--- src/rtl/uart_pkg.sv ---
// uart_pkg: state encodings and frame constants shared by the UART transmitter and receiver
package uart_pkg;
  typedef enum logic [2:0] {IDLE, START, DATA, PARITY, STOP, WAIT} uart_state_e;
  localparam int CLOCK_PER_BIT_DEF = 13021;
  localparam int DATA_BITS = 8;
endpackage

--- src/rtl/uart_rx_sync.sv ---
// uart_rx_sync: two-flop synchroniser for an asynchronous input, reset to RST_VAL
module uart_rx_sync #(
  parameter logic RST_VAL = 1'b1
) (
  input  logic clk,
  input  logic rst,
  input  logic d_i,
  output logic q_o
);
  logic [1:0] sync_q;
  always_ff @(posedge clk) sync_q <= rst ? {2{RST_VAL}} : {sync_q[0], d_i};
  assign q_o = sync_q[1];
endmodule

--- src/rtl/uart_rx.sv ---
// uart_rx: 8N1 UART receiver, LSB first, mid-bit sampling with stop-bit check.
// Define UART_RX_PARITY_EN for 8E1 framing with a parity_err output.
module uart_rx
  import uart_pkg::*;
#(
  parameter int CLOCK_PER_BIT = CLOCK_PER_BIT_DEF
) (
  input  logic                 clk,
  input  logic                 rst,
  input  logic                 RX_in,
  output logic [DATA_BITS-1:0] data_out,
  output logic                 data_valid,
  output logic                 RX_busy,
`ifdef UART_RX_PARITY_EN
  output logic                 parity_err,
`endif
  output logic                 frame_err
);
  localparam int CW = $clog2(CLOCK_PER_BIT);
  localparam int IW = $clog2(DATA_BITS);
  localparam logic [CW-1:0] HALF = CW'((CLOCK_PER_BIT - 1) / 2);
  localparam logic [CW-1:0] LAST = CW'(CLOCK_PER_BIT - 1);
  localparam logic [IW-1:0] LAST_IDX = IW'(DATA_BITS - 1);
  uart_state_e state_q, state_d;
  logic [CW-1:0] cnt_q, cnt_d;
  logic [IW-1:0] idx_q, idx_d;
  logic [DATA_BITS-1:0] shift_q, shift_d, data_q, data_d;
  logic valid_q, valid_d, ferr_q, ferr_d, busy_q, busy_d, rx_s;
`ifdef UART_RX_PARITY_EN
  logic par_q, par_d, perr_q, perr_d;
`endif
  uart_rx_sync #(.RST_VAL(1'b1)) u_sync (.clk(clk), .rst(rst), .d_i(RX_in), .q_o(rx_s));
  always_comb begin
    state_d = state_q;
    cnt_d   = cnt_q;
    idx_d   = idx_q;
    shift_d = shift_q;
    data_d  = data_q;
    valid_d = 1'b0;
    ferr_d  = 1'b0;
`ifdef UART_RX_PARITY_EN
    par_d   = par_q;
    perr_d  = 1'b0;
`endif
    case (state_q)
      IDLE: begin
        cnt_d = '0;
        idx_d = '0;
        state_d = rx_s ? IDLE : START;
      end
      START: begin
        cnt_d = (cnt_q == HALF) ? '0 : cnt_q + CW'(1);
        if (cnt_q == HALF) state_d = rx_s ? IDLE : DATA;
      end
      DATA: begin
        cnt_d = (cnt_q == LAST) ? '0 : cnt_q + CW'(1);
        if (cnt_q == LAST) begin
          shift_d[idx_q] = rx_s;
          idx_d = idx_q + IW'(1);
`ifdef UART_RX_PARITY_EN
          if (idx_q == LAST_IDX) state_d = PARITY;
`else
          if (idx_q == LAST_IDX) state_d = STOP;
`endif
        end
      end
`ifdef UART_RX_PARITY_EN
      PARITY: begin
        cnt_d = (cnt_q == LAST) ? '0 : cnt_q + CW'(1);
        if (cnt_q == LAST) begin
          par_d = rx_s;
          state_d = STOP;
        end
      end
`endif
      STOP: begin
        cnt_d = (cnt_q == LAST) ? '0 : cnt_q + CW'(1);
        if (cnt_q == LAST) begin
          state_d = rx_s ? IDLE : WAIT;
          ferr_d  = !rx_s;
`ifdef UART_RX_PARITY_EN
          perr_d  = ^{shift_q, par_q};
          valid_d = rx_s && !perr_d;
`else
          valid_d = rx_s;
`endif
          data_d  = valid_d ? shift_q : data_q;
        end
      end
      WAIT: state_d = rx_s ? IDLE : WAIT;
      default: begin
        state_d = IDLE;
        cnt_d = '0;
        idx_d = '0;
      end
    endcase
    busy_d = (state_d != IDLE);
  end
  always_ff @(posedge clk) begin
    if (rst) begin
      state_q <= IDLE;
      cnt_q   <= '0;
      idx_q   <= '0;
      shift_q <= '0;
      data_q  <= '0;
      valid_q <= 1'b0;
      ferr_q  <= 1'b0;
      busy_q  <= 1'b0;
`ifdef UART_RX_PARITY_EN
      par_q   <= 1'b0;
      perr_q  <= 1'b0;
`endif
    end else begin
      state_q <= state_d;
      cnt_q   <= cnt_d;
      idx_q   <= idx_d;
      shift_q <= shift_d;
      data_q  <= data_d;
      valid_q <= valid_d;
      ferr_q  <= ferr_d;
      busy_q  <= busy_d;
`ifdef UART_RX_PARITY_EN
      par_q   <= par_d;
      perr_q  <= perr_d;
`endif
    end
  end
  assign data_out   = data_q;
  assign data_valid = valid_q;
  assign frame_err  = ferr_q;
  assign RX_busy    = busy_q;
`ifdef UART_RX_PARITY_EN
  assign parity_err = perr_q;
`endif
endmodule

--- config.mk ---
export PLATFORM = asap7
export DESIGN_NAME = uart_rx
export DESIGN_NICKNAME = d
export VERILOG_FILES = /design/src/rtl/uart_pkg.sv /design/src/rtl/uart_rx_sync.sv /design/src/rtl/uart_rx.sv
export SDC_FILE = /design/constraint.sdc
export NUM_CORES = 1
export LEC_CHECK = 0
export BUFFER_PORTS_ARGS = -buffer_cell BUFx4_ASAP7_75t_R
export CAP_MARGIN = 20
export CORE_MARGIN = 0.75
export CORE_UTILIZATION = 55
export CORNER = WC
export CTS_CLUSTER_DIAMETER = 15
export DETAILED_ROUTE_END_ITERATION = 7
export HOLD_SLACK_MARGIN = 8.0
export PLACE_DENSITY = 0.76
export SLEW_MARGIN = 20
export SYNTH_ARGS = -nofsm -noshare
export SYNTH_HDL_FRONTEND = slang
export SYNTH_HIERARCHICAL = 1
export SYNTH_MINIMUM_KEEP_SIZE = 0
export SYNTH_SLANG_ARGS = --single-unit
--- constraint.sdc ---
# times in ps, capacitances in fF
create_clock -name clk -period 510 [get_ports clk]
set_input_delay 76.5 -clock clk [delete_from_list [all_inputs] [get_ports clk]]
set_output_delay 76.5 -clock clk [all_outputs]
set_load 2 [all_outputs]
Word level (Yosys, flattened, before mapping)
Cells that the tools add are included.
{ "op_classes": {"n_addsub": 2, "n_lt_le_gt_ge": 2, "eq_ne": 8, "mux": 16, "bitwise_logic": 3, "n_reduce_logical": 10} }
{ "op_table": {"columns": ["cell", "n"], "rows": [
  ["14-bit one-hot mux with 3 select lines", 1],
  ["14-bit 2-to-1 mux", 2],
  ["3-bit 2-to-1 mux", 6],
  ["3-bit one-hot mux with 5 select lines", 1],
  ["14-bit by 1-bit adder with 14-bit output (second input constant)", 1],
  ["14-bit by 13-bit == test with 1-bit output (second input constant)", 1],
  ["14-bit == test (second input constant)", 1],
  ["3-bit == test (second input constant)", 3],
  ["8-bit bitwise mux", 1],
  ["3-bit one-hot mux with 2 select lines", 1],
  ["3-bit OR reduction", 2],
  ["3-bit by 4-bit < comparator with 1-bit output (second input constant)", 1],
  ["2-bit AND reduction", 2],
  ["3-bit by 1-bit adder with 3-bit output (second input constant)", 1],
  ["1-bit demux with 3-bit select", 1],
  ["3-bit by 1-bit == test with 1-bit output (second input constant)", 1],
  ["3-bit by 2-bit == test with 1-bit output (second input constant)", 1],
  ["3-bit by 1-bit greater-or-equal comparator with 1-bit output (second input constant)", 1],
  ["3-bit logical NOT", 1],
  ["1-bit inverter", 3],
  ["3-bit AND reduction", 1],
  ["3-bit nonzero test", 1],
  ["1-bit 2-to-1 mux", 2],
  ["2-bit 2-to-1 mux", 1],
  ["other kinds (4)", 4]
]} }
{ "totals": {"reg_bits": 41} }

Depth between registers and ports, before layout
Gate-level depths: netlist (run 1).
{ "depth": {"word_depth": 5, "mapped_depth": 10} }

By module
The synthesis (run 1) kept the hierarchy.
{ "modules_own_cells": {"columns": ["module", "instances", "cells_each", "area_per_inst_um2", "seq_area_each_um2"], "rows": [
  ["uart_rx", 1, 232, 29.889, 11.372],
  ["uart_rx_sync", 1, 6, 1.006, 0.583]
]} }

Worst setup path before layout (run 1)
No wires, ideal clock.
{ "synth_path": {"kind": "register -> register", "start": "register cnt_q[4]", "end": "register data_q[5] (netlist: data_out[5])", "setup_ps": 26.8, "arrival_ps": 452.6, "path_slack_ps": 30.6, "stages_incl_launch_ff": 10, "n_path_buf": 4, "path_cell_list": "DFFHQNx1 -> OR2x2 -> OR5x1 -> BUFx6f -> OR4x1 -> BUFx6f -> BUFx12f -> NAND2x1 -> OA211x2 -> BUFx6f"} }
{ "synth_between": {"elab_chain_cells": 2} }
{ "synth_lines": {"columns": ["element", "line", "text"], "rows": [
  ["start, declared", "uart_rx.sv:25", "logic [CW-1:0] cnt_q, cnt_d;"],
  ["start signal, assigned", "uart_rx.sv:115", "cnt_q <= cnt_d;"],
  ["14-bit == test", "uart_rx.sv:78", "if (cnt_q == LAST) begin"],
  ["3-bit AND reduction (no source line)", null, null],
  ["end signal, assigned", "uart_rx.sv:118", "data_q <= data_d;"],
  ["end, declared", "uart_rx.sv:27", "logic [DATA_BITS-1:0] shift_q, shift_d, data_q, data_d;"]
]} }
Every way passes these cells.
A chain may end at the register's enable or synchronous reset.

Worst setup path in the final report (run 1)
{ "layout_path": {"start": "register cnt_q[7]", "end": "register cnt_q[1]"} }
{ "layout_between": {"elab_chain_cells": 3} }
{ "layout_lines": {"columns": ["element", "line", "text"], "rows": [
  ["14-bit by 13-bit == test with 1-bit output or 14-bit == test (tied branches)", "uart_rx.sv:52, uart_rx.sv:56, uart_rx.sv:77", null],
  ["14-bit 2-to-1 mux, on equally long branches", "uart_rx.sv:52, uart_rx.sv:56, uart_rx.sv:77", null],
  ["14-bit one-hot mux with 3 select lines (*)", "uart_rx.sv:45", "case (state_q)"]
]} }
Mark *: on every way between the ends. The rest lies on a longest branch, timed or not.

==> flow_summary.toml, run 1 <==
[outcome]
outcome = "completed"

[worst_setup_path]
path_buf_inv = 1
criticalPathCategory = "register to register"
critPathMaxFanout = 14
slowest_delay_ps = 106
cp_top_family = "compound AO/OA/AOI/OAI gates"
timing.critical_path.mode_cell = "OA31x2"
endpoint_kind = "register"
cp_cell_sequence = "OR2x2 > OR5x1 > BUFx2 > OA31x2 > OA31x2 > OA211x2"
crit_slowest_cell = "OR5x1"
cp.required_ps = 596
cp_data_arrival_time_ps = 567
critPathLaunchType = "register"

[power_and_ir_drop]
power.share.clock = 0.311
power.density_mw_per_mm2 = 3560
sw_frac_of_total = 0.227
ir_drop_mv = 1.14
comb_power_share = 0.044
p_sw_w = 0.0000264
leakage_nw = 453
internal-power_w = 0.0000896
seqPwrFrac = 0.645

[floorplanning]
initial_utilization = 0.569
die_area_um2 = 80.9
die_h_um = 8.99
row_count = 27
core_um2 = 54.3
fp.dieW_um = 8.99
io_pins = 14

[cts]
cts_setup_buffers = 0
clock_sinks = 41
clk_latency_ps = 80
clk_pin_slew_ps = 58
htree_levels = 2
tritoncts = "built"
cts_buffers = 5
cts.path.max_buffers = 2
hold_buffers = 0
cts-resized-gates = 0
cts-root-buf = "BUFx2"

[detailed_routing]
wl_per_cell_um = 1.42
drt_iter0_markers = 35
vias = 1915
detail-route-antenna-nets = 0
first_pass_iters = 2
via_per_inst = 6.32
wirelength_um = 429
drc = 0

[timing]
fin_crit_sh = 0.943
setup_viol = 0
timing.slew.headroom = 0.709
worst_slew_pin_slew_ps = 93.1
finClkSkew_ps = 9.48
slew_violations = 0
fin_crit_ps = 481
hold_violations = 0
fin_ws_ps = 29.0
max_freq_mhz = 2080
rsz0062_at_grt = "false"
fin_tns_setup_ps = 0

[placement]
portBuffers = 13
globalplace.congestion = 0.508
place_ws_ps = 37.7
dp_hpwl_um = 319

[grt]
grt_remaining_overflow = 0
grt_max_degree = 18
track_usage = 0.0695
grt_pass1_vias = 1718
grt_pass1_wl_um = 715

[layout]
antenna_cells = 0
multi_input_area_um2 = 14.9
mostFrequentLayoutCells = "DFFHQNx1, INVx1, OR3x1"
post_route_cells_drive_above_1_share = 0.333
final_nets = 251
seq_area_um2 = 12.0
final_common_cell = "DFFHQNx1"
fillerInstances = 288
syn2layout_area_growth_pct = 6.09

[synthesis]
yosysWarnings = 33
synth-xor-area-share = 0.0363
yosysSeqAreaShare = 0.387
synth_fp_nets = 241
synth-adder-area-share = 0
synth-seq-cells = 41
netlist_instances = 238
synth_comb_area_leader = "simple AND/OR/NAND/NOR gates"
mappedNetlistArea_um2 = 30.9
synth_area_leader_cell = "DFFHQNx1"
synth_simple_gate_area_frac = 0.271
synth.area.top_cells = "DFFHQNx1, OAI21x1, OR3x1"
ys.flop_type = "DFFHQNx1"
synth_area_per_cell_um2 = 0.130
synth_compound_area_frac = 0.176
async_flop_share = 0
yosysUniqueCellTypes = 32
synth_top_cell_area_share = 0.387

[run]
cap_violations = 0

[min_path]
hp-class = "input port to register"
==> cells by family after synthesis <==
| group | Yosys count |
|---|---|
| AOI/OAI and AO/OA | 44 |
| buffers and inverters | 56 |
| DFF | 41 |
| xor gates and xnor gates | 7 |
| and+or+nand+nor | 90 |
==> final timing paths <==
check / from / endpoint / slack (ps) / cells after the start
setup / recovery: cnt_q[7] / cnt_q[1] / 29 / 6
setup reg to reg: cnt_q[7] / cnt_q[1] / 29 / 6
hold reg to reg: u_sync/sync_q[0] / u_sync/sync_q[1] / 74 / 1
hold / removal: rst / state_q[1] / 27 / 2
==> metal layers <==
layer  track usage  vias to the layer above  routed length [µm]
M3           0.134                       75                 204
M1               -                      806                   -
M4          0.0257                        7                  33
M6               0                        0                   0
M2           0.164                     1027                 186
M7               0                        -                   0
M5          0.0143                        0                   5
==> synthesized netlist by cell type (4+ instances only) <==
cell type and n:
AND2x2 13, AND3x1 16, BUFx2 9, BUFx6f 10
DFFHQNx1 41, INVx1 34, NAND2x1 16, NOR2x1 4
OA211x2 12, OA21x2 5, OAI21x1 15, OR2x2 6
OR3x1 18, OR4x1 7, XOR2x2 5
==> state kept, by name (all words and copies together) (netlist names), 2 cells and up <==
signal and cells:
cnt_q 14, shift_q 8, state_q 3, idx_q 3
data_out 8, u_sync/sync_q 2
==> power groups by stage <==
| stage | Sequential, W | Combinational [W] | Clock (W) |
|---|---|---|---|
| 2_1_floorplan | 0.0000786 | 0.00000393 | 0 |
| 3_3_place_gp | 0.0000785 | 0.00000510 | 0 |
| 3_5_place_dp | 0.0000784 | 0.00000511 | 0 |
| 4_1_cts | 0.0000752 | 0.00000511 | 0.0000367 |
| 5_1_grt | 0.0000752 | 0.00000535 | 0.0000386 |
| 6_report | 0.0000752 | 0.00000509 | 0.0000363 |
==> cell type report <==
| cell class | instances | area share |
|---|---|---|
| multi-input combinational | 141 | 0.456 |
| inverter | 35 | 0.0472 |
| timing repair buffer | 24 | 0.0654 |
| sequential | 41 | 0.365 |
| tap | 54 | 0.0480 |
| clock inverter | 1 | 0.00222 |
| clock buffer | 7 | 0.0169 |
==> through the flow <==
stage | instances | power, W | hold WS [ps] | instance area, µm² | util
finish | 303 | 0.000117 | 26.6 | 32.8 | 0.603
global route | 303 | 0.000119 | 21.5 | 32.8 | 0.603
global placement | 295 | 0.0000836 | 74.4 | 32.1 | 0.592
floorplan | 238 | 0.0000825 | 73.3 | 30.9 | -
detailed placement | 295 | 0.0000836 | 75.1 | 32.1 | 0.592
CTS | 303 | 0.000117 | 24.1 | 32.8 | 0.603
Note: power is estimated with default switching activity, not from simulation.
==> inputs of run 2 (changes only) <==
CORE_UTILIZATION = 60   (was 55)
GPL_TIMING_DRIVEN = 0   (was not set)
PLACE_DENSITY = 0.82   (was 0.76)
==> flow_summary.toml, run 2 (same netlist as run 1, synthesis figures left out) <==
[layout]
largest_reg_flops = 14
syn2layout_area_growth_pct = 15.2
final_nets = 272
fillerInstances = 281
final_common_cell = "DFFHQNx1"
antenna_cells = 0
top_register = "cnt_q"
fin_area_um2 = 35.6
mostFrequentLayoutCells = "DFFHQNx1, INVx1, BUFx2"
post_route_cells_drive_above_1_share = 0.385

[min_path]
worst_hold_startpoint = "rst"
hp-class = "input port to register"
min_path_cells = 3
min_to = "u_sync/sync_q[1]"

[floorplanning]
io_pins = 14
die_h_um = 8.68
fp.dieW_um = 8.68
row_count = 26
die_area_um2 = 75.3
initial_utilization = 0.617
core_um2 = 50.0

[worst_setup_path]
cp.required_ps = 573
rr_worst_depth = 9
criticalPathCategory = "register to register"
critPathLaunchType = "register"
r2r_start = "cnt_q[11]"
critPathMaxFanout = 10
r2r-end = "data_out[5]"
endpoint_kind = "register"
r2r_setup_slack_ps = 8
cp_data_arrival_time_ps = 565

[grt]
grt_pass1_wl_um = 759
grt_pass1_vias = 1805
top_usage_layer = "M2"
grt_remaining_overflow = 0
use_m2 = 0.186
track_usage = 0.0773
grtUsagem3 = 0.145
grt_max_degree = 14
gr-usage-m4 = 0.0270

[timing]
hold_violations = 0
worst_slew_pin_slew_ps = 93.3
fin_crit_sh = 0.985
fin_crit_ps = 502
slew_violations = 0
fin_tns_setup_ps = 0
finClkSkew_ps = 10.0
timing.slew.headroom = 0.709
max_freq_mhz = 1990
setup_viol = 0

[power_and_ir_drop]
sw_frac_of_total = 0.210
p_sw_w = 0.0000278
comb_power_share = 0.039
leakage_nw = 554
power.density_mw_per_mm2 = 3710
power.share.clock = 0.390
seqPwrFrac = 0.572
internal-power_w = 0.000104
power.total_w = 0.000132
ir_drop_mv = 1.75

[cts]
clock_sinks = 41
cts-resized-gates = 0
clk_pin_slew_ps = 62
cts_buffers = 5
tritoncts = "built"
cts.path.max_buffers = 2
clk_latency_ps = 82
htree_levels = 2
cts-root-buf = "BUFx2"

[outcome]
outcome = "completed"

[placement]
globalplace.congestion = 0.518
portBuffers = 13
dp_hpwl_um = 336
dpl-instance-area_um2 = 33.7

[detailed_routing]
detail-route-antenna-nets = 0
drt_iter0_markers = 34
via_per_inst = 6.19
wl_per_cell_um = 1.40
vias = 1993
drc = 0
first_pass_iters = 4
wirelength_um = 452

[run]
cap_violations = 0
-- run 2: changes by cell type in the layout (fill, tap and decap cells not counted) --
cell | previous run | this run
BUFx12f | 0 | 1
BUFx2 | 16 | 24
BUFx24 | 0 | 1
BUFx6f | 0 | 11
-- run 2: layout make-up --
cell class / instances / area [µm²] / area share
multi-input combinational: 141 / 14.9 / 0.419
inverter: 35 / 1.55 / 0.0434
sequential: 41 / 12.0 / 0.336
clock inverter: 1 / 0.0729 / 0.00205
timing repair buffer: 24 / 2.20 / 0.0618
clock buffer: 7 / 0.919 / 0.0258
buffer: 21 / 2.46 / 0.0692
tap: 52 / 1.52 / 0.0426
-- run 2: timing repair --
action	4_1_cts	5_1_grt
hold buffers	0	0
setup endpoints to repair	1	3
setup buffers	5	6
-- run 2: worst max path at each step --
stage	endpoint	slack (ps)	cells after the start	start
2_1_floorplan	data_out[5]	31	9	cnt_q[4]
3_3_place_gp	data_out[5]	7	9	cnt_q[8]
3_5_place_dp	data_out[5]	4	9	cnt_q[8]
4_1_cts	data_out[5]	1	9	cnt_q[1]
5_1_grt	data_out[5]	-0.01	9	cnt_q[1]
6_report	data_out[5]	8	9	cnt_q[11]
-- run 2: power groups by stage --
stage,clock [W],combinational (W),sequential [W]
after floorplan,0,0.00000393,0.0000786
after global placement,0,0.00000500,0.0000787
after detailed placement,0,0.00000502,0.0000787
after CTS,0.0000518,0.00000504,0.0000754
after global routing,0.0000545,0.00000531,0.0000755
final,0.0000514,0.00000508,0.0000754
-- run 2: per-layer routing --
metal | share of wire | up-vias | wire, µm
M2 | 0.43 | 1047 | 196
M1 | - | 848 | -
M6 | 0 | 0 | 0
M4 | 0.073 | 10 | 33
M7 | 0 | - | 0
M5 | 0.018 | 0 | 8
M3 | 0.47 | 88 | 214
-- run 2: worst max-delay path, cell delays in order, from the launching register on --
cell,delay (ps)
DFFHQNx1,112
INVx1,20
OR5x1,69
BUFx2,53
OR4x1,72
BUFx6f,41
BUFx12f,31
NAND2x1,13
OA211x2,43
BUFx6f,23
-- run 2: stage by stage --
step                hold WS, ps  std cells   util  setup slack, ps
floorplan                  73.3        238      -             30.6
global placement           74.3        303  0.674             6.71
detailed placement         76.0        303  0.674             3.99
CTS                        23.7        316  0.703             1.24
global route               18.2        322  0.712          -0.0119
finish                     24.7        322  0.712             7.79
==> inputs of run 3 (changes only) <==
CORE_UTILIZATION = 65   (was 60)
PLACE_DENSITY = 0.87   (was 0.82)
clock period = 600 ps   (was 510 ps; I/O delays follow)
==> flow_summary.toml, run 3 (same netlist as run 1, synthesis figures left out) <==
[power_and_ir_drop]
sw_frac_of_total = 0.216
power.share.clock = 0.295
power.density_mw_per_mm2 = 2840
p_sw_w = 0.0000210
comb_power_share = 0.045
internal-power_w = 0.0000756
leakage_nw = 524
ir_drop_mv = 0.689
seqPwrFrac = 0.660

[timing]
setup_viol = 0
rsz0062_at_grt = "false"
slew_violations = 0
max_freq_mhz = 1960
fin_tns_setup_ps = 0
timing.slew.headroom = 0.704
fin_crit_sh = 0.850
fin_crit_ps = 510
finClkSkew_ps = 8.31
hold_violations = 0
worst_slew_pin_slew_ps = 94.9

[worst_setup_path]
cp_top_family = "simple AND/OR/NAND/NOR gates"
endpoint_kind = "register"
slowest_delay_ps = 120
crit_slowest_cell = "DFFHQNx1"
cp_data_arrival_time_ps = 571
critPathMaxFanout = 10
critPathLaunchType = "register"
path_buf_inv = 4
cp.required_ps = 661
cp_cell_sequence = "NAND2x1 > OR5x1 > BUFx2 > OR4x1 > BUFx6f > BUFx12f > NAND2x1 > OA211x2 > BUFx6f"
criticalPathCategory = "register to register"

[cts]
cts.path.max_buffers = 2
clk_pin_slew_ps = 54
cts-resized-gates = 0
clock_sinks = 41
htree_levels = 2
clk_latency_ps = 79
hold_buffers = 0
cts_buffers = 5
tritoncts = "built"
cts_setup_buffers = 0
cts-root-buf = "BUFx2"

[floorplanning]
die_area_um2 = 70.5
initial_utilization = 0.667
fp.dieW_um = 8.39
row_count = 25
die_h_um = 8.39
core_um2 = 46.3
io_pins = 14

[layout]
top_register = "cnt_q"
post_route_cells_drive_above_1_share = 0.357
mostFrequentLayoutCells = "DFFHQNx1, INVx1, OR3x1"
multi_input_area_um2 = 14.9
seq_area_um2 = 12.0
final_common_cell = "DFFHQNx1"
syn2layout_area_growth_pct = 10.8
final_nets = 261
antenna_cells = 0
fillerInstances = 241
largest_reg_flops = 14
final_core_util = 0.740

[outcome]
outcome = "completed"

[detailed_routing]
drt_iter0_markers = 19
detail-route-antenna-nets = 0
wirelength_um = 416
vias = 1918
via_per_inst = 6.23
wl_per_cell_um = 1.35
drc = 0
first_pass_iters = 3

[placement]
globalplace.congestion = 0.507
dp_hpwl_um = 324
portBuffers = 13

[grt]
grt_remaining_overflow = 0
grt_pass1_vias = 1603
grt_max_degree = 12
grt_pass1_wl_um = 710
track_usage = 0.0806

[run]
cap_violations = 0

[min_path]
hp-class = "input port to register"
==> run 3: cell types whose count changed in the layout (fill, tap and decap cells not counted) <==
cell	delta
BUFx2	-9
BUFx24	-1
BUFx6f	-1
INVx3	-1
==> run 3: worst register-to-register path, stage by stage, from the launching register on <==
cell	delay (ps)
DFFHQNx1	120
NAND2x1	22
OR5x1	75
BUFx2	54
OR4x1	69
BUFx6f	39
BUFx12f	32
NAND2x1	15
OA211x2	43
BUFx6f	23
==> run 3: through the flow <==
stage | hold slack (ps) | setup slack (ps) | std cells | power, W | area [µm²]
floorplan | 73.3 | 121 | 238 | 0.0000702 | 30.9
global placement | 74.7 | 103 | 301 | 0.0000712 | 33.7
detailed placement | 76.6 | 105 | 301 | 0.0000712 | 33.7
CTS | 37.8 | 92.7 | 308 | 0.0000980 | 34.2
global route | 33.2 | 80.1 | 308 | 0.000100 | 34.2
finish | 41.7 | 90.0 | 308 | 0.0000971 | 34.2
==> run 3: layout make-up <==
type / count / share of cell area
Clock buffer: 7 / 0.0162
Tap cell: 50 / 0.0426
Sequential cell: 41 / 0.349
Inverter: 35 / 0.0451
Multi-Input combinational cell: 141 / 0.436
Buffer: 21 / 0.0720
Timing Repair Buffer: 13 / 0.0388
==> run 3: per-layer routing <==
metal / GRT usage / part of all wire / wire length, µm
M7: 0 / 0 / 0
M6: 0 / 0 / 0
M5: 0.0284 / 0.022 / 9
M4: 0.0265 / 0.082 / 34
M3: 0.141 / 0.45 / 189
M2: 0.200 / 0.44 / 182
==> run 3: path summary, 6_finish.rpt <==
path                                        from               end  slack [ps]  depth (start not counted)
worst max-delay path                    cnt_q[8]       data_out[5]          90                          9
worst min-delay path                         rst  u_sync/sync_q[1]          42                          3
worst max register to register          cnt_q[8]       data_out[5]          90                          9
worst min register to register  u_sync/sync_q[0]  u_sync/sync_q[1]          75                          1
==> run 3: power by group through the flow <==
stage	clock network, W	registers (W)	logic [W]
floorplan	0	0.0000668	0.00000339
global route	0.0000315	0.0000641	0.00000458
CTS	0.0000295	0.0000641	0.00000435
global placement	0	0.0000669	0.00000432
detailed placement	0	0.0000669	0.00000435
finish	0.0000287	0.0000641	0.00000437
